<file path="config.mk">
export PLATFORM = asap7
export DESIGN_NAME = alu_dispatcher
export DESIGN_NICKNAME = d
export VERILOG_FILES = /design/src/rtl/alu_dispatcher.sv
export SDC_FILE = /design/constraint.sdc
export NUM_CORES = 1
export LEC_CHECK = 0
export ABC_AREA = 1
export BUFFER_PORTS_ARGS = -buffer_cell BUFx2_ASAP7_75t_R
export CORE_MARGIN = 2
export CORE_UTILIZATION = 29
export CORNER = TC
export DETAILED_ROUTE_END_ITERATION = 8
export GPL_ROUTABILITY_DRIVEN = 0
export GPL_TIMING_DRIVEN = 0
export PLACE_DENSITY = 0.53
export REMOVE_ABC_BUFFERS = 1
export SYNTH_ARGS = -nofsm -noshare
export SYNTH_HDL_FRONTEND = slang
export SYNTH_SLANG_ARGS = --single-unit
</file>
<file path="constraint.sdc">
# times in ps, capacitances in fF
create_clock -name clk -period 500 [get_ports clk]
set_input_delay 75 -clock clk [delete_from_list [all_inputs] [get_ports clk]]
set_output_delay 75 -clock clk [all_outputs]
set_load 5 [all_outputs]
</file>
<file path="src/rtl/alu_dispatcher.sv">
// alu_dispatcher: reads one operand, starts the selected functional unit, waits
// (bounded by TIMEOUT) for that unit's done, then writes back its result.
module alu_dispatcher #(
    parameter int                 DATA_W    = 8,
    parameter int                 N_UNITS   = 8,
    parameter logic [N_UNITS-1:0] UNIT_MASK = 8'b1011_1111,
    parameter int                 TIMEOUT   = 16
) (
    input  logic                        clk,
    input  logic                        rst_n,
    input  logic                        start,
    input  logic [$clog2(N_UNITS)-1:0]  opcode,
    input  logic [DATA_W-1:0]           data_in,
    output logic                        rd,
    output logic                        wr,
    output logic                        busy,
    output logic [N_UNITS-1:0]          unit_start,
    output logic [DATA_W-1:0]           unit_data,
    input  logic [N_UNITS-1:0]          unit_done,
    input  logic [N_UNITS*DATA_W-1:0]   unit_result,
    output logic [DATA_W-1:0]           data_out,
    output logic                        done,
    output logic                        err,
    output logic [1:0]                  err_code,
    output logic [2:0]                  state_o
);

    localparam int OPC_W = $clog2(N_UNITS);
    localparam int N_SEL = 1 << OPC_W;
    // Opcodes beyond N_UNITS (non power-of-two unit counts) read as unmapped.
    localparam logic [N_SEL-1:0] MASK_EXT = N_SEL'(UNIT_MASK);

    typedef enum logic [2:0] {
        S_IDLE     = 3'd0,
        S_READ     = 3'd1,
        S_DISPATCH = 3'd2,
        S_WAIT     = 3'd3,
        S_WRITE    = 3'd4,
        S_ERR      = 3'd5
    } state_e;

    state_e              state_q, state_d;
    logic [OPC_W-1:0]    opc_q, opc_d;
    logic [DATA_W-1:0]   operand_q, operand_d;
    logic [DATA_W-1:0]   result_q, result_d;
    logic [7:0]          cnt_q, cnt_d;
    logic [1:0]          err_code_q, err_code_d;

    always_ff @(posedge clk) begin
        if (!rst_n) begin
            state_q    <= S_IDLE;
            opc_q      <= '0;
            operand_q  <= '0;
            result_q   <= '0;
            cnt_q      <= '0;
            err_code_q <= 2'b00;
        end else begin
            state_q    <= state_d;
            opc_q      <= opc_d;
            operand_q  <= operand_d;
            result_q   <= result_d;
            cnt_q      <= cnt_d;
            err_code_q <= err_code_d;
        end
    end

    // start is a one-shot request honoured only while busy is low; a request
    // made while busy is dropped, never queued.
    always_comb begin
        state_d    = state_q;
        opc_d      = opc_q;
        operand_d  = operand_q;
        result_d   = result_q;
        cnt_d      = cnt_q;
        err_code_d = err_code_q;
        case (state_q)
            S_IDLE: begin
                if (start) begin
                    opc_d = opcode;
                    if (MASK_EXT[opcode]) begin
                        state_d = S_READ;
                    end else begin
                        state_d    = S_ERR;
                        err_code_d = 2'b01;
                    end
                end
            end
            S_READ: begin
                operand_d = data_in;
                state_d   = S_DISPATCH;
            end
            S_DISPATCH: begin
                cnt_d   = '0;
                state_d = S_WAIT;
            end
            S_WAIT: begin
                cnt_d = cnt_q + 8'd1;
                // A done arriving on the last allowed cycle still wins over the timeout.
                if (unit_done[opc_q]) begin
                    result_d = unit_result[int'(opc_q)*DATA_W +: DATA_W];
                    state_d  = S_WRITE;
                end else if (cnt_q == 8'(TIMEOUT - 1)) begin
                    state_d    = S_ERR;
                    err_code_d = 2'b10;
                end
            end
            S_WRITE: state_d = S_IDLE;
            S_ERR:   state_d = S_IDLE;
            default: state_d = S_IDLE;
        endcase
    end

    assign rd         = (state_q == S_READ);
    assign wr         = (state_q == S_WRITE);
    assign done       = (state_q == S_WRITE);
    assign err        = (state_q == S_ERR);
    assign busy       = (state_q != S_IDLE);
    assign unit_start = (state_q == S_DISPATCH) ? (N_UNITS'(1) << opc_q) : '0;
    assign unit_data  = operand_q;
    assign data_out   = result_q;
    assign err_code   = err_code_q;
    assign state_o    = state_q;

endmodule

</file>
<file path="asap7_excerpts/config.mk">
# Some lines of asap7/config.mk
# A value set with ?= is a default, which the design's own settings replace.
export DONT_USE_CELLS          = *x1p*_ASAP7* *xp*_ASAP7*
export DONT_USE_CELLS          += SDF* ICG*
export IO_PLACER_H             ?= M4
export IO_PLACER_V             ?= M5
export PLACE_DENSITY ?= 0.60
export MIN_ROUTING_LAYER       ?= M2
export MIN_CLK_ROUTING_LAYER   ?= M4
export MAX_ROUTING_LAYER       ?= M7
</file>
<file path="asap7_excerpts/tech.lef">
# Some lines of asap7/lef/asap7_tech_1x_201209.lef
LAYER M1
  TYPE ROUTING ;
  DIRECTION VERTICAL ;
  PITCH 0.036 ;
  WIDTH 0.018 ;
END M1
LAYER M2
  TYPE ROUTING ;
  DIRECTION HORIZONTAL ;
  WIDTH 0.018 ;
  PITCH 0.045 0.036 ;
END M2
LAYER M3
  TYPE ROUTING ;
  DIRECTION VERTICAL ;
  PITCH 0.036 ;
  WIDTH 0.018 ;
END M3
LAYER M4
  TYPE ROUTING ;
  DIRECTION HORIZONTAL ;
  PITCH 0.048 ;
  WIDTH 0.024 ;
END M4
LAYER M5
  TYPE ROUTING ;
  DIRECTION VERTICAL ;
  PITCH 0.048 ;
  WIDTH 0.024 ;
END M5
LAYER M6
  TYPE ROUTING ;
  DIRECTION HORIZONTAL ;
  PITCH 0.064 ;
  WIDTH 0.032 ;
END M6
LAYER M7
  TYPE ROUTING ;
  DIRECTION VERTICAL ;
  PITCH 0.064 ;
  WIDTH 0.032 ;
  TYPE ROUTING ;
  DIRECTION VERTICAL ;
END M7
# Some lines of asap7/lef/asap7sc7p5t_28_R_1x_220121a.lef
SITE asap7sc7p5t
  CLASS CORE ;
  SIZE 0.054 BY 0.270 ;
END asap7sc7p5t
</file>
<file path="asap7_excerpts/setRC.tcl">
# Some lines of asap7/setRC.tcl
# kohm/um and fF/um, for estimates until the routed wires are extracted.
set_layer_rc -layer M2 -resistance 4.62311E-02 -capacitance 1.84542E-01
set_layer_rc -layer M3 -resistance 3.63251E-02 -capacitance 1.53955E-01
set_layer_rc -layer M4 -resistance 2.03083E-02 -capacitance 1.89434E-01
set_layer_rc -layer M5 -resistance 1.93005E-02 -capacitance 1.71593E-01
set_layer_rc -layer M6 -resistance 1.18619E-02 -capacitance 1.76146E-01
set_layer_rc -layer M7 -resistance 1.25311E-02 -capacitance 1.47030E-01
set_wire_rc -signal -resistance 3.23151E-02 -capacitance 1.73323E-01
set_wire_rc -clock -resistance 5.13971E-02 -capacitance 1.44549E-01
</file>
<file path="asap7_excerpts/cells.lib">
/* Parts of the Liberty data used for synthesis and timing (excerpt, values as in the source).
   Cells: for some kinds of gate, the type with the most total area after synthesis of run 1. It
   also covers part of the worst setup path after synthesis of run 1. Some of that path's arcs have
   their delay table, in full. The other tables are samples, cut to their first index points. Units
   and nominal conditions, the same in each file, are given once. Everything else is left out. */
/* asap7/lib/NLDM/asap7sc7p5t_INVBUF_RVT_TT_nldm_220122.lib.gz */
library (asap7sc7p5t_INVBUF_RVT_TT_nldm_211120) {
  delay_model : table_lookup;
  capacitive_load_unit (1,ff);
  leakage_power_unit : "1pW";
  time_unit : "1ps";
  voltage_unit : "1V";
  nom_temperature : 25;
  nom_voltage : 0.7;
  operating_conditions (PVT_0P7V_25C) {
    process : 1;
    temperature : 25;
    voltage : 0.7;
  }
  cell (INVx1_ASAP7_75t_R) {
    area : 0.04374;
    leakage_power () {
      value : 51.1588;
    }
    pin (Y) {
      direction : output;
      function : "!A";
      max_capacitance : 46.08;
    }
    pin (A) {
      direction : input;
      capacitance : 0.619928;
    }
  }
}
/* asap7/lib/NLDM/asap7sc7p5t_OA_RVT_TT_nldm_211120.lib.gz */
library (asap7sc7p5t_OA_RVT_TT_nldm_211120) {
  power_lut_template (power_template_7x7_x1) {
    variable_1 : input_transition_time;
    variable_2 : total_output_net_capacitance;
  }
  cell (OAI21x1_ASAP7_75t_R) {
    area : 0.11664;
    leakage_power () {
      value : 140.085;
    }
    pin (Y) {
      direction : output;
      function : "(!A1 * !A2) + (!B)";
      max_capacitance : 46.08;
      internal_power () {
        related_pin : "B";
        when : "(!A1 * A2)";
        rise_power (power_template_7x7_x1) {
          index_1 ("5, 10, 20");
          index_2 ("0.72, 1.44, 2.88");
          values ( \
            "0.340016, 0.343668, 0.349536", \
            "0.330112, 0.336726, 0.33913", \
            "0.325808, 0.327741, 0.335366" \
          );
        }
      }
    }
    pin (A1) {
      direction : input;
      capacitance : 1.1124;
    }
    pin (A2) {
      direction : input;
      capacitance : 0.952497;
    }
    pin (B) {
      direction : input;
      capacitance : 1.25069;
    }
  }
}
/* asap7/lib/NLDM/asap7sc7p5t_SEQ_RVT_TT_nldm_220123.lib */
library (asap7sc7p5t_SEQ_RVT_TT_nldm_220123) {
  lu_table_template (delay_template_7x7) {
    variable_1 : input_net_transition;
    variable_2 : total_output_net_capacitance;
  }
  power_lut_template (passive_power_template_7x1) {
    variable_1 : input_transition_time;
  }
  cell (DFFHQNx1_ASAP7_75t_R) {
    area : 0.2916;
    leakage_power () {
      value : 229.737;
    }
    pin (QN) {
      direction : output;
      function : "IQN";
      max_capacitance : 46.08;
      timing () {
        related_pin : "CLK";
        timing_sense : non_unate;
        timing_type : rising_edge;
        cell_rise (delay_template_7x7) {
          index_1 ("5, 10, 20, 40, 80, 160, 320");
          index_2 ("0.72, 1.44, 2.88, 5.76, 11.52, 23.04, 46.08");
          values ( \
            "46.8856, 51.7585, 59.6949, 73.0025, 96.6372, 142.289, 233.065", \
            "48.6113, 53.4897, 61.4278, 74.7336, 98.3684, 144.016, 234.801", \
            "51.8696, 56.7494, 64.6866, 77.9935, 101.628, 147.28, 238.056", \
            "57.2704, 62.1524, 70.0953, 83.3979, 107.046, 152.682, 243.462", \
            "64.7174, 69.5804, 77.5282, 90.8352, 114.478, 160.117, 250.894", \
            "74.8327, 79.7006, 87.6505, 100.964, 124.6, 170.263, 261.046", \
            "88.0252, 92.9301, 100.866, 114.184, 137.832, 183.475, 274.383" \
          );
        }
      }
    }
    pin (CLK) {
      direction : input;
      capacitance : 0.474736;
      internal_power () {
        when : "(!D * !QN)";
        fall_power (passive_power_template_7x1) {
          index_1 ("5, 10");
          values ( \
            "0.573837, 0.570405" \
          );
        }
      }
    }
    pin (D) {
      direction : input;
      capacitance : 0.558822;
    }
    ff (IQN,IQNN) {
      clocked_on : "CLK";
      next_state : "!D";
    }
  }
}
/* asap7/lib/NLDM/asap7sc7p5t_SIMPLE_RVT_TT_nldm_211120.lib.gz */
library (asap7sc7p5t_SIMPLE_RVT_TT_nldm_211120) {
  lu_table_template (delay_template_7x7_x1) {
    variable_1 : input_net_transition;
    variable_2 : total_output_net_capacitance;
  }
  cell (AND3x1_ASAP7_75t_R) {
    area : 0.08748;
    pin (Y) {
      direction : output;
      function : "(A * B * C)";
      max_capacitance : 46.08;
      timing () {
        related_pin : "A";
        timing_sense : positive_unate;
        timing_type : combinational;
        cell_rise (delay_template_7x7_x1) {
          index_1 ("5, 10, 20, 40, 80, 160, 320");
          index_2 ("0.72, 1.44, 2.88, 5.76, 11.52, 23.04, 46.08");
          values ( \
            "21.9032, 25.6856, 32.1542, 43.9193, 66.7778, 112.209, 202.934", \
            "23.199, 27.0287, 33.423, 45.264, 68.1175, 113.545, 204.27", \
            "26.0651, 29.7847, 36.242, 48.0587, 70.9473, 116.391, 207.117", \
            "30.938, 34.7693, 41.3084, 53.1461, 75.9972, 121.454, 212.187", \
            "37.527, 41.366, 47.9587, 60.032, 83.1851, 128.678, 219.423", \
            "46.8281, 50.8046, 57.4809, 69.4922, 92.6312, 138.593, 229.408", \
            "59.5596, 63.9331, 70.9588, 83.0421, 106.127, 151.84, 243.007" \
          );
        }
      }
    }
    pin (A) {
      direction : input;
      capacitance : 0.589755;
    }
    pin (B) {
      direction : input;
      capacitance : 0.553015;
    }
    pin (C) {
      direction : input;
      capacitance : 0.55229;
    }
  }
  cell (NAND2x1_ASAP7_75t_R) {
    area : 0.08748;
    leakage_power () {
      value : 91.2355;
    }
    pin (Y) {
      direction : output;
      function : "(!A) + (!B)";
      max_capacitance : 46.08;
    }
    pin (A) {
      direction : input;
      capacitance : 0.990183;
    }
    pin (B) {
      direction : input;
      capacitance : 0.990331;
    }
  }
  cell (NOR2x2_ASAP7_75t_R) {
    area : 0.1458;
    leakage_power () {
      value : 164.126;
    }
    pin (Y) {
      direction : output;
      function : "(!A * !B)";
      max_capacitance : 92.16;
    }
    pin (A) {
      direction : input;
      capacitance : 1.93079;
    }
    pin (B) {
      direction : input;
      capacitance : 2.05083;
    }
  }
}
</file>
[Cells and area after synthesis of run 1, for the excerpt's cell types]
Cells by type
  DFFHQNx1: number 32, area 9.331 um2
  OAI21x1: number 31, area 3.616 um2
  INVx1: number 67, area 2.931 um2
  NOR2x2: number 17, area 2.479 um2
  NAND2x1: number 28, area 2.449 um2
  AND3x1: number 16, area 1.400 um2
  types not in the excerpt (25): number 124, area 14.536 um2
  all cells: number 315, area 36.742 um2

[Slew, load and delay along the worst setup path after synthesis of run 1]
OpenSTA, ideal clock, no wires.
Launch
  path type: reg-to-output
  clock arrival at the launching flip-flop: 0.0 ps
Arc by arc
  DFFHQNx1: timing arc CLK to QN, transitions rise to rise, input slew 0.0 ps, fanout 6, output load 8.21 fF, cell delay 81.3 ps
  INVx5: timing arc A to Y, transitions rise to fall, input slew 81.0 ps, fanout 4, output load 8.22 fF, cell delay 24.5 ps
  NOR2x2: timing arc B to Y, transitions fall to rise, input slew 28.3 ps, fanout 6, output load 6.67 fF, cell delay 26.2 ps
  NAND2x1: timing arc B to Y, transitions rise to fall, input slew 36.4 ps, fanout 2, output load 1.15 fF, cell delay 14.7 ps
  INVx1: timing arc A to Y, transitions fall to rise, input slew 17.0 ps, fanout 9, output load 5.73 fF, cell delay 31.2 ps
  AND3x1: timing arc A to Y, transitions rise to rise, input slew 52.6 ps, fanout 1, output load 5.00 fF, cell delay 52.2 ps
At the end point
  data arrival time: 230.0 ps
  data required time: 425.0 ps
  setup slack: 195.0 ps

==> results of run 1 <==
## final cells by class
class                   instances  area share (%)
clock buffers                   7            1.68
clock inverters                 1           0.155
inverters                      74            7.76
multi-input cells             193            47.0
flip-flops and latches         32            19.9
well taps                      82            5.09
repair buffers                119            18.5
## kinds of logic after synthesis
group	count (synthesis)
compound gates	100
simple gates	92
buf+inv	90
flops	32
xor+xnor	1
## layout by cell type (no fill, tap or decap), drive strengths merged
| master | instances |
|---|---|
| AND2 | 9 |
| AO21 | 3 |
| INV | 75 |
| OA211 | 5 |
| AOI21 | 8 |
| OR2 | 1 |
| AO32 | 1 |
| AND3 | 17 |
| NOR2 | 25 |
| XOR2 | 1 |
| AO22 | 16 |
| NAND3 | 4 |
| DFFHQN | 32 |
| OR3 | 2 |
| NAND2 | 34 |
| OAI21 | 31 |
| OAI22 | 16 |
| OA21 | 20 |
| BUF | 126 |
## state kept, by name, summed over array words and instances, names as in the netlist
name and count:
cnt_q 8, data_out 8, err_code 2, opc_q 3, state_o 3, unit_data 8
## power by group
part | leakage (nW) | internal [mW] | switching (mW)
registers | 7.09 | 0.0945 | 0.0148
logic | 33.0 | 0.0682 | 0.105
clock network | 1.05 | 0.0291 | 0.0265
## worst reg2reg max path, stage delays in order (launching register included)
cell	delay [ps]
DFFHQNx1_ASAP7_75t_R	117
INVx2_ASAP7_75t_R	85
OAI21x1_ASAP7_75t_R	40
AOI21x1_ASAP7_75t_R	86
INVx13_ASAP7_75t_R	32
NOR2x2_ASAP7_75t_R	22
NOR2x2_ASAP7_75t_R	10
## routing by layer
metal | part of all wire [%] | wire length [um] | up-vias
M4 | 22 | 210 | 48
M2 | 37 | 348 | 1403
M7 | 0 | 0 | -
M1 | - | - | 1235
M5 | 5.3 | 50 | 0
M3 | 36 | 340 | 197
M6 | 0 | 0 | 0
## how the worst min path moves through the flow
stage / end / slack [ps] / start
2_1_floorplan: err_code[1] / 51 / err_code[1]
3_3_place_gp: err_code[1] / 53 / err_code[1]
3_5_place_dp: err_code[1] / 54 / err_code[1]
4_1_cts: unit_data[0] / 40 / data_in[0]
5_1_grt: unit_data[3] / 39 / data_in[3]
6_report: unit_data[0] / 41 / data_in[0]
==> impl_summary.md, run 1 <==
Synth
The area fraction in compound gates after synthesis is 32.6%. The combinational family with the most area after synthesis is compound AO/OA/AOI/OAI gates. Yosys instantiated no cell more often than INVx1_ASAP7_75t_R. The mapped netlist covers 36.7 um2. Summed over all instances, the cell type with the most area after synthesis is DFFHQNx1_ASAP7_75t_R. The number of unique standard cell types used by synthesis is 31. The adder and majority gate portion of the synthesized area is 0%.

The post-synthesis instance total is 315. By count the netlist is led by INVx1_ASAP7_75t_R (67), DFFHQNx1_ASAP7_75t_R (32), OAI21x1_ASAP7_75t_R (31), NAND2x1_ASAP7_75t_R (28), OA21x2_ASAP7_75t_R (20). Summing the sequential cell areas from Yosys gives 25.4% of the chip area.

The average footprint of a synthesized cell is 0.117 um2. For this run, the leading register cell type out of synthesis is DFFHQNx1_ASAP7_75t_R. The synthesized netlist devotes 27.0% of its cell area to simple gates.

Synthesis inferred 32 register bits. The async set or reset register ratio after synthesis is 0%. Sorting the synthesized cells by area gives the leading types as DFFHQNx1_ASAP7_75t_R (25%), OAI21x1_ASAP7_75t_R (9.8%), INVx1_ASAP7_75t_R (8.0%), NOR2x2_ASAP7_75t_R (6.7%), NAND2x1_ASAP7_75t_R (6.7%). The area share of the largest cell type after synthesis is 25.4%. For this run, the number of Yosys warnings is 1. The synthesized-area fraction occupied by xor and xnor cells is 0.437%.

STA
Setup violations remaining at the end of the flow were counted as 0. The post-route setup TNS is 0 ps. The worst path uses 80.4% of the clock period. The max-slew violation total from the final report came to 0. In this run the tightest slew margin relative to its limit is 43.6%. Setup repair after global routing left no endpoint under its margin. Timing would allow up to 2.49 GHz.

The final number of hold-violating endpoints is 0. At the pin with the least slew margin, the transition time is 181 ps. The minimum period implied by the final worst setup slack is 402 ps. The worst clock skew is 3.31 ps. The worst setup margin is 98.1 ps. Hold is met by 41.3 ps.

GRT
Global routing used 4.98% of the available tracks. The via count of the first global-routing pass is 2871. In the global route stage, M4 resource usage came out at 5.93%. The largest net degree at the start of global routing is 29. Global routing finished with a remaining overflow of 0. In the global route stage, M3 resource usage came out at 7.59%. Global routing used 9.76% of the available M2 tracks. The layer flagged by global routing as most heavily used is M2. The wire length of the first global-routing pass is 1470 um.

Final layout
The multi-input gate area in the final layout is 22.1 um2. Compared with the post-synthesis result, the final layout area differs by 27.9%. Counting the fill cells in the layout gives 652.

After the last flow step, the layout net total stands at 511. Summing all non-filler instances in the final layout gives an area of 47.0 um2. Cells with a size suffix above 1 make up 45.8% of the layout. The number of antenna diodes in the final layout is 0. For this run, the share of the core covered by cells in the final layout is 38.0%. The number of non-filler instances in the completed layout is 508. Across the whole layout, storage elements account for 9.33 um2.

Floorplan
The floorplan step defined a die boundary enclosing 233 um2. The horizontal die dimension is 15.3 um. The I/O pin count is 120. Row generation in the floorplan step produced 41 rows. The die extent in y is 15.3 um. For this configuration, the core starts out at a cell density of 29.7%. The floorplan core area is 124 um2.

Run
The tool flagged a number of max-cap violations equal to 0.

Critical path
The startpoint of the most critical register-to-register path is opc_q[2]. Data on the critical path arrives at its endpoint at 327 ps. The critical path startpoint is opc_q[2].

The critical path required time is 425 ps. The critical path goes through INVx2 > AND3x1 > BUFx2. The type of the setup path with the least slack is flip-flop to output pin. STA classifies the critical path endpoint as an output pin.

The number of cells on the critical path is 3. The slowest stage of the critical path is the DFFHQNx1_ASAP7_75t_R cell. The slack of the worst reg-to-reg path is 103 ps. The count of buffer and inverter cells on the critical path is 2. The maximum fanout along the worst path is 15. The largest stage delay on the critical path is 117 ps. The worst setup path is launched from a flip-flop.

In this run the worst setup path terminates at unit_start[4]. The cell class contributing the biggest share of worst-path delay is flip-flops. The count of cells along the worst register-to-register path is 6. The endpoint identified for the worst register-to-register timing path is data_out[2].

Placement
Detailed placement ended at an HPWL of 809 um. The pre-CTS setup slack is 102 ps. Buffers placed on the I/O ports in this run total 119.

The placed instances occupy a cell area of 46.1 um2. Counting tap cells, the placed design contains a total of 500 instances.

Route
The average via count per standard cell is 5.68. The number of iterations in the first detailed-routing pass is 2. Detailed routing inserted a total of 2883 vias.

The DRC violation count after routing is 0. For this block, the initial DRC count from the detailed router was 55. Once detail routing completed, the nets flagged for antenna violations numbered 0. The routed design has 950 um of wire. The detailed-route wire length per cell is 1.87 um.

Power
Summed over all cells, the static leakage comes to 41.2 nW. Dividing total power by cell area gives a power density of 7210 nW/um2. After layout, the design draws a total of 0.339 mW. The worst IR drop on VDD is 3.07 mV.

Clock tree
The root buffer cell chosen for the clock tree is BUFx4_ASAP7_75t_R. The clock drives 32 sinks. The number of gates given a new drive strength after cts is 0. The count of hold buffers inserted by post-cts repair is 0.

The number of buffers created by CTS is 5. The clock passes through at most 2 buffers. The post-CTS setup-driven buffer insertion count is 0. The later pin in the worst-skew pair is clocked with a latency of 54 ps. The register clock-pin slew on the reported worst setup and hold paths is 22 ps. The CTS tree is built.

In this run the number of H-tree levels came out at 2.

Worst hold path
The hold-critical path depth is 2. The tightest min-delay check is of the input pin to flip-flop type.

Status
The run finished with clean final reports.
Power figures use the tool's default switching activity.
==> run 2: changes to the inputs <==
--- a/config.mk
+++ b/config.mk
@@ -5,7 +5,7 @@
 export SDC_FILE = /design/constraint.sdc
 export NUM_CORES = 1
 export LEC_CHECK = 0
-export ABC_AREA = 1
+export ABC_AREA = 0
 export BUFFER_PORTS_ARGS = -buffer_cell BUFx2_ASAP7_75t_R
 export CORE_MARGIN = 2
 export CORE_UTILIZATION = 29
@@ -13,7 +13,7 @@
 export DETAILED_ROUTE_END_ITERATION = 8
 export GPL_ROUTABILITY_DRIVEN = 0
 export GPL_TIMING_DRIVEN = 0
-export PLACE_DENSITY = 0.53
+export PLACE_DENSITY = 0.55
 export REMOVE_ABC_BUFFERS = 1
 export SYNTH_ARGS = -nofsm -noshare
 export SYNTH_HDL_FRONTEND = slang
==> constraint.sdc (replaced) <==
# times in ps, capacitances in fF
create_clock -name clk -period 320 [get_ports clk]
set_input_delay 48 -clock clk [delete_from_list [all_inputs] [get_ports clk]]
set_output_delay 48 -clock clk [all_outputs]
set_load 5 [all_outputs]
==> impl_summary.md, run 2 <==
Synth
The post-synthesis instance total is 309. The adder and majority gate portion of the synthesized area is 0%. By area the synthesized netlist is led by DFFHQNx1_ASAP7_75t_R (26%), AO21x1_ASAP7_75t_R (9.6%), AND2x2_ASAP7_75t_R (7.9%), OA211x2_ASAP7_75t_R (7.2%), OR3x1_ASAP7_75t_R (6.2%). Of the synthesized area, sequential elements account for 26.3%. For this run, the number of Yosys warnings is 1. Sorting the synthesized cells by how often they occur yields AO21x1_ASAP7_75t_R (39), AND2x2_ASAP7_75t_R (32), DFFHQNx1_ASAP7_75t_R (32), INVx1_ASAP7_75t_R (32), OR3x1_ASAP7_75t_R (25). The post-synthesis instance area is 35.5 um2. Among all cell types in the netlist, the one instantiated most often is AO21x1_ASAP7_75t_R.

The primary flip-flop cell chosen by synthesis mapping is DFFHQNx1_ASAP7_75t_R. The cell taking the most area after synthesis is DFFHQNx1_ASAP7_75t_R. The simple logic cell fraction of the synthesized area is 31.2%. The area fraction in compound gates after synthesis is 32.3%. Of the total synthesized cell area, the portion taken by XOR and XNOR cells is 0%. By area, the combinational part of the netlist is dominated by compound AO/OA/AOI/OAI gates. The average footprint of a synthesized cell is 0.115 um2. The number of unique standard cell types used by synthesis is 32. The area share of the largest cell type after synthesis is 26.3%. After synthesis the netlist holds a flip-flop and latch count of 32.

Counting flops with an async set or reset pin after synthesis yields a share of 0%.

Final layout
Leaving out fill and tap cells, the most frequent cell in the layout is BUFx2_ASAP7_75t_R. The library cells used most frequently in the layout, excluding fill and tap cells, are BUFx2_ASAP7_75t_R (117), AO21x1_ASAP7_75t_R (39), INVx1_ASAP7_75t_R (32), AND2x2_ASAP7_75t_R (32), DFFHQNx1_ASAP7_75t_R (26). The layout overhead on the synthesized area is 33.8%. The number of diodes added for antenna fixing is 0. The multi-input gate area in the final layout is 22.7 um2. The register cell area after layout is 9.43 um2. The filler cell count is 646. With fillers left out, the area of the finished cells amounts to 47.5 um2. The number of nets in the finished design is 514. In the final layout, the share of cells above drive strength 1 is 58.7%.

Worst hold path
The worst hold path belongs to the class input pin to flip-flop. The beginning of the worst hold path is opcode[0]. The worst hold path passes through 2 cells.

The worst hold path terminates at opc_q[0].

GRT
The combined global-route utilization of all metal layers is 5.57%. After global routing the overflow that remains totals 0. The wire length of the first global-routing pass is 1640 um. The via count of the first global-routing pass is 3063. Entering global routing, the biggest net connects 36 pins.

Critical path
In this run the worst path has a maximum fanout of 6. The worst setup path is captured at an output pin. The number of cells on the worst reg-to-reg path is 6. The worst path arrival time is 265 ps. The worst register-to-register path ends at state_o[1].

The startpoint of the most critical register-to-register path is opc_q[0]. STA classifies the critical path startpoint as a flip-flop. The critical path required time is 272 ps. On the worst path, the slowest cell contributes a delay of 70 ps. The number of buffers and inverters on the critical path is 2.

The slack of the worst reg-to-reg path is 25 ps. The signal on the critical path passes through INVx4 > AND2x2 > AND3x2 > AND3x1 > BUFx2. The critical path is of the flip-flop to output pin type.

The cell class contributing the biggest share of worst-path delay is simple AND/OR/NAND/NOR gates. The slowest library cell on the worst path is DFFHQNx2_ASAP7_75t_R.

Floorplan
The number of cell rows is 40. The floorplan core area is 118 um2. The die covers 227 um2. The initial utilization of the core area, before any placement, comes to 30.0%.

The horizontal die dimension is 15.1 um. In this run the count of I/O pins placed on the die edge is 120. The die extent in y is 15.1 um.

Route
The detailed-route wire length per cell is 2.12 um. The detailed-route wire length is 1080 um. The detail route stage leaves a number of antenna-violating nets equal to 0. The routed length on M2 is 412 um.

The average via count per standard cell is 6.44. The number of DRC violations after detailed-routing iteration 0 is 127. The routed design uses 412 um of M3 wire. The detailed router placed 3279 vias in this run. In the routed design, unresolved DRC markers number 0. The routed length on M4 is 187 um. The pre-antenna-repair detailed-routing pass consisted of 3 iterations.

Clock tree
Clock-pin slew was measured on the worst setup and hold paths at 22 ps. Hold repair after CTS inserted 0 buffers. The H-tree was split into 2 levels. The number of buffers created by CTS is 5. The source-to-sink clock delay at the later pin of the worst-skew pair is 55 ps. TritonCTS built the clock tree. The clock net sink count is 32.

In this run the deepest clock path goes through 2 buffers. The tree is rooted in a BUFx4_ASAP7_75t_R.

Power
In this run the static leakage power is 45.0 nW. The worst IR drop on VDD is 4.82 mV. For this design the ratio of total power to cell area is 9020 nW/um2.

STA
Setup repair after global routing left no endpoint under its margin. The max-slew violation total from the final report came to 0. After layout, the minimum clock period comes to 313 ps. The worst clock skew is 4.34 ps. On the final layout, the worst hold slack is 20.7 ps.

The headroom to the max-slew limit is 47.5%. The final cycle utilization of the critical path is 97.8%. The final number of hold-violating endpoints was 0. The transition at the pin with the smallest max-transition slack is 168 ps.

The total of endpoints with negative setup slack in the final report is 0. Based on the critical path, the design can be clocked at up to 3.20 GHz.

Status
The run finished with clean final reports.

Placement
Detailed placement finished with a half-perimeter wire length of 834 um. The count of buffers from port buffering is 119. The total cell area at the placement stage is 44.5 um2.

Run
The tool flagged a number of max-cap violations equal to 0.
-- run 2: cell type report --
class / instances / share of cell area [%]
Inverter: 36 / 3.62
Sequential cell: 32 / 19.9
Timing Repair Buffer: 134 / 21.5
Tap cell: 80 / 4.91
Clock buffer: 8 / 2.18
Multi-Input combinational cell: 219 / 47.9
-- run 2: logic make-up (layout without fill, tap and decap cells) --
kind of cell	count (synthesis)	in the layout
AO/OA/AOI/OAI	96	96
flip-flops	32	32
buffers and inverters	58	178
AND/OR/NAND/NOR	123	123
-- run 2: power by group --
group | switching (mW) | total (mW) | internal, mW
Sequential | 0.00913 | 0.142 | 0.133
Combinational | 0.0935 | 0.184 | 0.0904
Clock | 0.0421 | 0.102 | 0.0599
Total | 0.145 | 0.428 | 0.284
-- run 2: worst max-delay path by stage --
stage,slack [ps],start,endpoint,cells past startpoint
global route,0.6,state_o[1],unit_start[1],5
finish,7,state_o[1],unit_start[6],5
global placement,-191,opc_q[1],data_out[6],5
detailed placement,-190,opc_q[1],data_out[6],5
floorplan,-100,opc_q[1],data_out[0],5
CTS,0.3,opc_q[2],unit_start[5],4
-- run 2: what timing repair did --
item	in CTS	in global routing
gates cloned	0	0
setup endpoints to repair	22	17
pin swaps	1	0
setup buffers	6	9
resized for setup	14	5
-- run 2: worst reg2reg max path, stage by stage, from the launching register on --
cell	delay, ps
DFFHQNx2_ASAP7_75t_R	92
INVx1_ASAP7_75t_R	36
NAND2x1_ASAP7_75t_R	35
OAI22x1_ASAP7_75t_R	29
BUFx6f_ASAP7_75t_R	29
OA211x2_ASAP7_75t_R	38
OA21x2_ASAP7_75t_R	23
-- run 2: metrics by stage --
stage	utilization, %	cells	power (mW)	worst slack [ps]	TNS (ps)
global placement	37.6	486	0.316	-191	-2497
global route	40.1	509	0.444	0.589	0
detailed placement	37.6	486	0.316	-190	-2492
finish	40.1	509	0.428	7.02	0
floorplan	-	287	0.270	-99.9	-1260
CTS	39.3	500	0.423	0.325	0
-- run 2: per-layer routing --
layer | share of wire (%) | GRT usage [%]
M2 | 38 | 11.2
M3 | 38 | 9.19
M4 | 17 | 4.96
M5 | 6.4 | 2.45
M6 | 0 | 0
M7 | 0 | 0
==> run 3: changes to the inputs <==
--- a/config.mk
+++ b/config.mk
@@ -8,12 +8,12 @@
 export ABC_AREA = 0
 export BUFFER_PORTS_ARGS = -buffer_cell BUFx2_ASAP7_75t_R
 export CORE_MARGIN = 2
-export CORE_UTILIZATION = 29
+export CORE_UTILIZATION = 43
 export CORNER = TC
 export DETAILED_ROUTE_END_ITERATION = 8
 export GPL_ROUTABILITY_DRIVEN = 0
 export GPL_TIMING_DRIVEN = 0
-export PLACE_DENSITY = 0.55
+export PLACE_DENSITY = 0.75
 export REMOVE_ABC_BUFFERS = 1
 export SYNTH_ARGS = -nofsm -noshare
 export SYNTH_HDL_FRONTEND = slang
==> impl_summary.md, run 3 (synthesized netlist as in run 2, its figures left out) <==
Critical path
The worst setup path is launched from a flip-flop. The endpoint of the most critical register-to-register path is data_out[3]. The number of buffers and inverters on the critical path is 2. The maximum fanout along the worst path is 6. Measured in cells, the most critical reg-to-reg path has a length of 6.

The largest individual stage delay along the critical path comes from the cell DFFHQNx1_ASAP7_75t_R. In this design, the stage delay of the slowest critical-path cell is 64 ps. STA classifies the critical path endpoint as an output pin. The critical path required time is 272 ps. The critical path goes through INVx2 > AND2x2 > AND3x1 > AND3x1 > BUFx2. The startpoint of the most critical register-to-register path is opc_q[1]. The worst register-to-register path has a setup slack of 27 ps. The worst path arrival time is 261 ps. Among the stages of the critical path, the cell type that occurs most often is AND3x1_ASAP7_75t_R.

On the critical path the largest part of the delay comes from simple AND/OR/NAND/NOR gates. The critical path is of the flip-flop to output pin type.

Route
The average via count per standard cell is 6.71. The number of nets still failing antenna checks after routing is 0. The routed length on M2 is 330 um. The number of DRC violations after detailed-routing iteration 0 is 83. The number of iterations in the first detailed-routing pass is 4. Wires add up to 1020 um.

The routed design uses 174 um of M4 wire. The total number of vias is 3329. The wire length on M3 is 425 um. After detailed routing, the average wire length per cell comes to 2.06 um. In the routed design, unresolved DRC markers number 0.

Worst hold path
The path with the worst hold slack has its endpoint at opc_q[0]. The beginning of the worst hold path is opcode[0]. The hold-critical path depth is 2. The class of the most critical hold timing path is input pin to flip-flop.

Placement
The estimated wirelength of the detail-placed design is 810 um. The count of buffers from port buffering is 119. OpenSTA, run right after detailed placement, puts the worst setup slack at -179 ps. The cell count after placement is 472.

Final layout
The number of antenna diodes in the final layout is 0. Across the whole layout, storage elements account for 9.42 um2. The number of non-filler instances in the completed layout is 496. The share of final-layout standard cells stronger than drive strength 1 is 58.1%. The library cell used most frequently in the layout, excluding fill and tap cells, is BUFx2_ASAP7_75t_R. Summing all multi-input logic gate instances after layout gives 22.7 um2.

In the layout the commonest cells are BUFx2_ASAP7_75t_R (125), AO21x1_ASAP7_75t_R (39), INVx1_ASAP7_75t_R (32), AND2x2_ASAP7_75t_R (32), DFFHQNx1_ASAP7_75t_R (27). Once layout is complete, the utilization of the core stands at 58.2%. The filler cell count is 483.

The area growth from synthesis to layout is 31.9%. The number of nets in the finished design is 515.

STA
The worst setup margin is 10.7 ps. In the final timing run, aggregate negative setup slack is 0 ps. The worst clock skew is 5.55 ps. The transition at the pin with the smallest max-transition slack is 172 ps. Counting I/O delays and the setup requirement, the final critical path takes 309 ps. The achievable clock frequency is 3.23 GHz.

The max-slew violation total from the final report is 0. The total of endpoints with negative setup slack in the final report is 0. Setup repair after global routing left no endpoint under its margin. The final number of hold-violating endpoints is 0. The headroom to the max-slew limit is 46.3%. Of the available clock period, the critical path in the final layout requires 96.7%. Across all hold checks on the routed design, the worst slack comes to 22.5 ps.

GRT
The largest net degree at the start of global routing is 36. The via count of the first global-routing pass was 3125. The wire length of the first global-routing pass is 1560 um.

The total overflow left after global routing is 0. The combined global-route utilization of all metal layers is 7.18%.

Status
The run finished with clean final reports.

Power
Cell internal power was estimated by the tool at 0.257 mW. Net switching is 35.9% of the power. The share of total power dissipated in the clock network is 18.8%. Per report_power, the sequential group accounts for 35.1% of the total. Summed over all nets, the switching power comes to 0.144 mW. The worst-case IR drop observed on VDD is 2.24 mV.

The leakage power is 44.3 nW. In this run the power density over the cells is 8580 nW/um2. The combinational cell fraction of total power is 46.2%.

Floorplan
The region available for standard cell placement spans 80.4 um2. The horizontal die dimension is 13.1 um. The initial cell density of the core is 44.1%. The die covers 171 um2. The number of cell rows is 33.

The die extent in y is 13.1 um. 120 I/O pins were placed.

Clock tree
TritonCTS built the clock tree. In this run the number of H-tree levels came out at 2. The maximum count of clock buffers along a single path is 2. The count of hold buffers inserted by post-cts repair is 0. Clock-pin slew was measured on the worst setup and hold paths at 34 ps. Clock tree synthesis found a total of 32 sinks. The clock root buffer is BUFx2_ASAP7_75t_R.

The clock reaches the later pin of the worst-skew pair after 53 ps. The number of clock buffers added by TritonCTS is 5.

Run
The max capacitance violation total is 0.
-- run 3: cell types whose count changed in the layout (fill, tap and decap cells not counted), moves of 2 or more --
cell | previous run | this run
BUFx3_ASAP7_75t_R | 13 | 11
AND3x2_ASAP7_75t_R | 2 | 0
BUFx4_ASAP7_75t_R | 5 | 0
AND3x1_ASAP7_75t_R | 22 | 24
BUFx2_ASAP7_75t_R | 117 | 125
-- run 3: per-stage QoR --
| step | power [mW] | instance area, um2 |
|---|---|---|
| 3_5_place_dp | 0.314 | 44.1 |
| 3_3_place_gp | 0.313 | 44.1 |
| 6_report | 0.401 | 46.8 |
| 2_1_floorplan | 0.270 | 33.5 |
| 4_1_cts | 0.394 | 45.9 |
| 5_1_grt | 0.415 | 46.8 |
-- run 3: timing repair --
item                                    4_1_cts  5_1_grt
setup buffers                                 8        8
cloned                                        0        0
gates resized for setup                       9        2
endpoints found under the setup margin       22       16
pin swaps                                     2        0
-- run 3: layout make-up --
type	instances	share of cell area [%]
well taps	66	4.11
flip-flops and latches	32	20.1
clock buffers	7	1.37
inverters	36	3.58
clock inverters	1	0.156
multi-input cells	219	48.5
repair buffers	135	22.1
-- run 3: how the worst max path moves through the flow --
stage / start / to / slack (ps) / depth (start not counted)
2_1_floorplan: opc_q[1] / data_out[0] / -100 / 5
3_3_place_gp: opc_q[1] / data_out[6] / -180 / 5
3_5_place_dp: opc_q[1] / data_out[3] / -179 / 5
4_1_cts: opc_q[2] / unit_start[6] / 0.4 / 4
5_1_grt: state_o[1] / unit_start[2] / 2 / 5
6_report: state_o[1] / unit_start[0] / 11 / 5
-- run 3: per-layer routing --
layer	share of wire, %	up-vias	track usage [%]
M7	0	-	0
M6	0	0	0
M5	9.0	0	4.16
M4	17	65	5.33
M3	42	244	12.8
M2	32	1694	13.4
M1	-	1326	-
-- run 3: power by group through the flow --
stage | clock network (mW) | registers, mW | logic (mW)
6_report | 0.0753 | 0.141 | 0.185
5_1_grt | 0.0801 | 0.141 | 0.193
3_5_place_dp | 0 | 0.153 | 0.161
2_1_floorplan | 0 | 0.151 | 0.119
3_3_place_gp | 0 | 0.153 | 0.159
4_1_cts | 0.0758 | 0.144 | 0.174
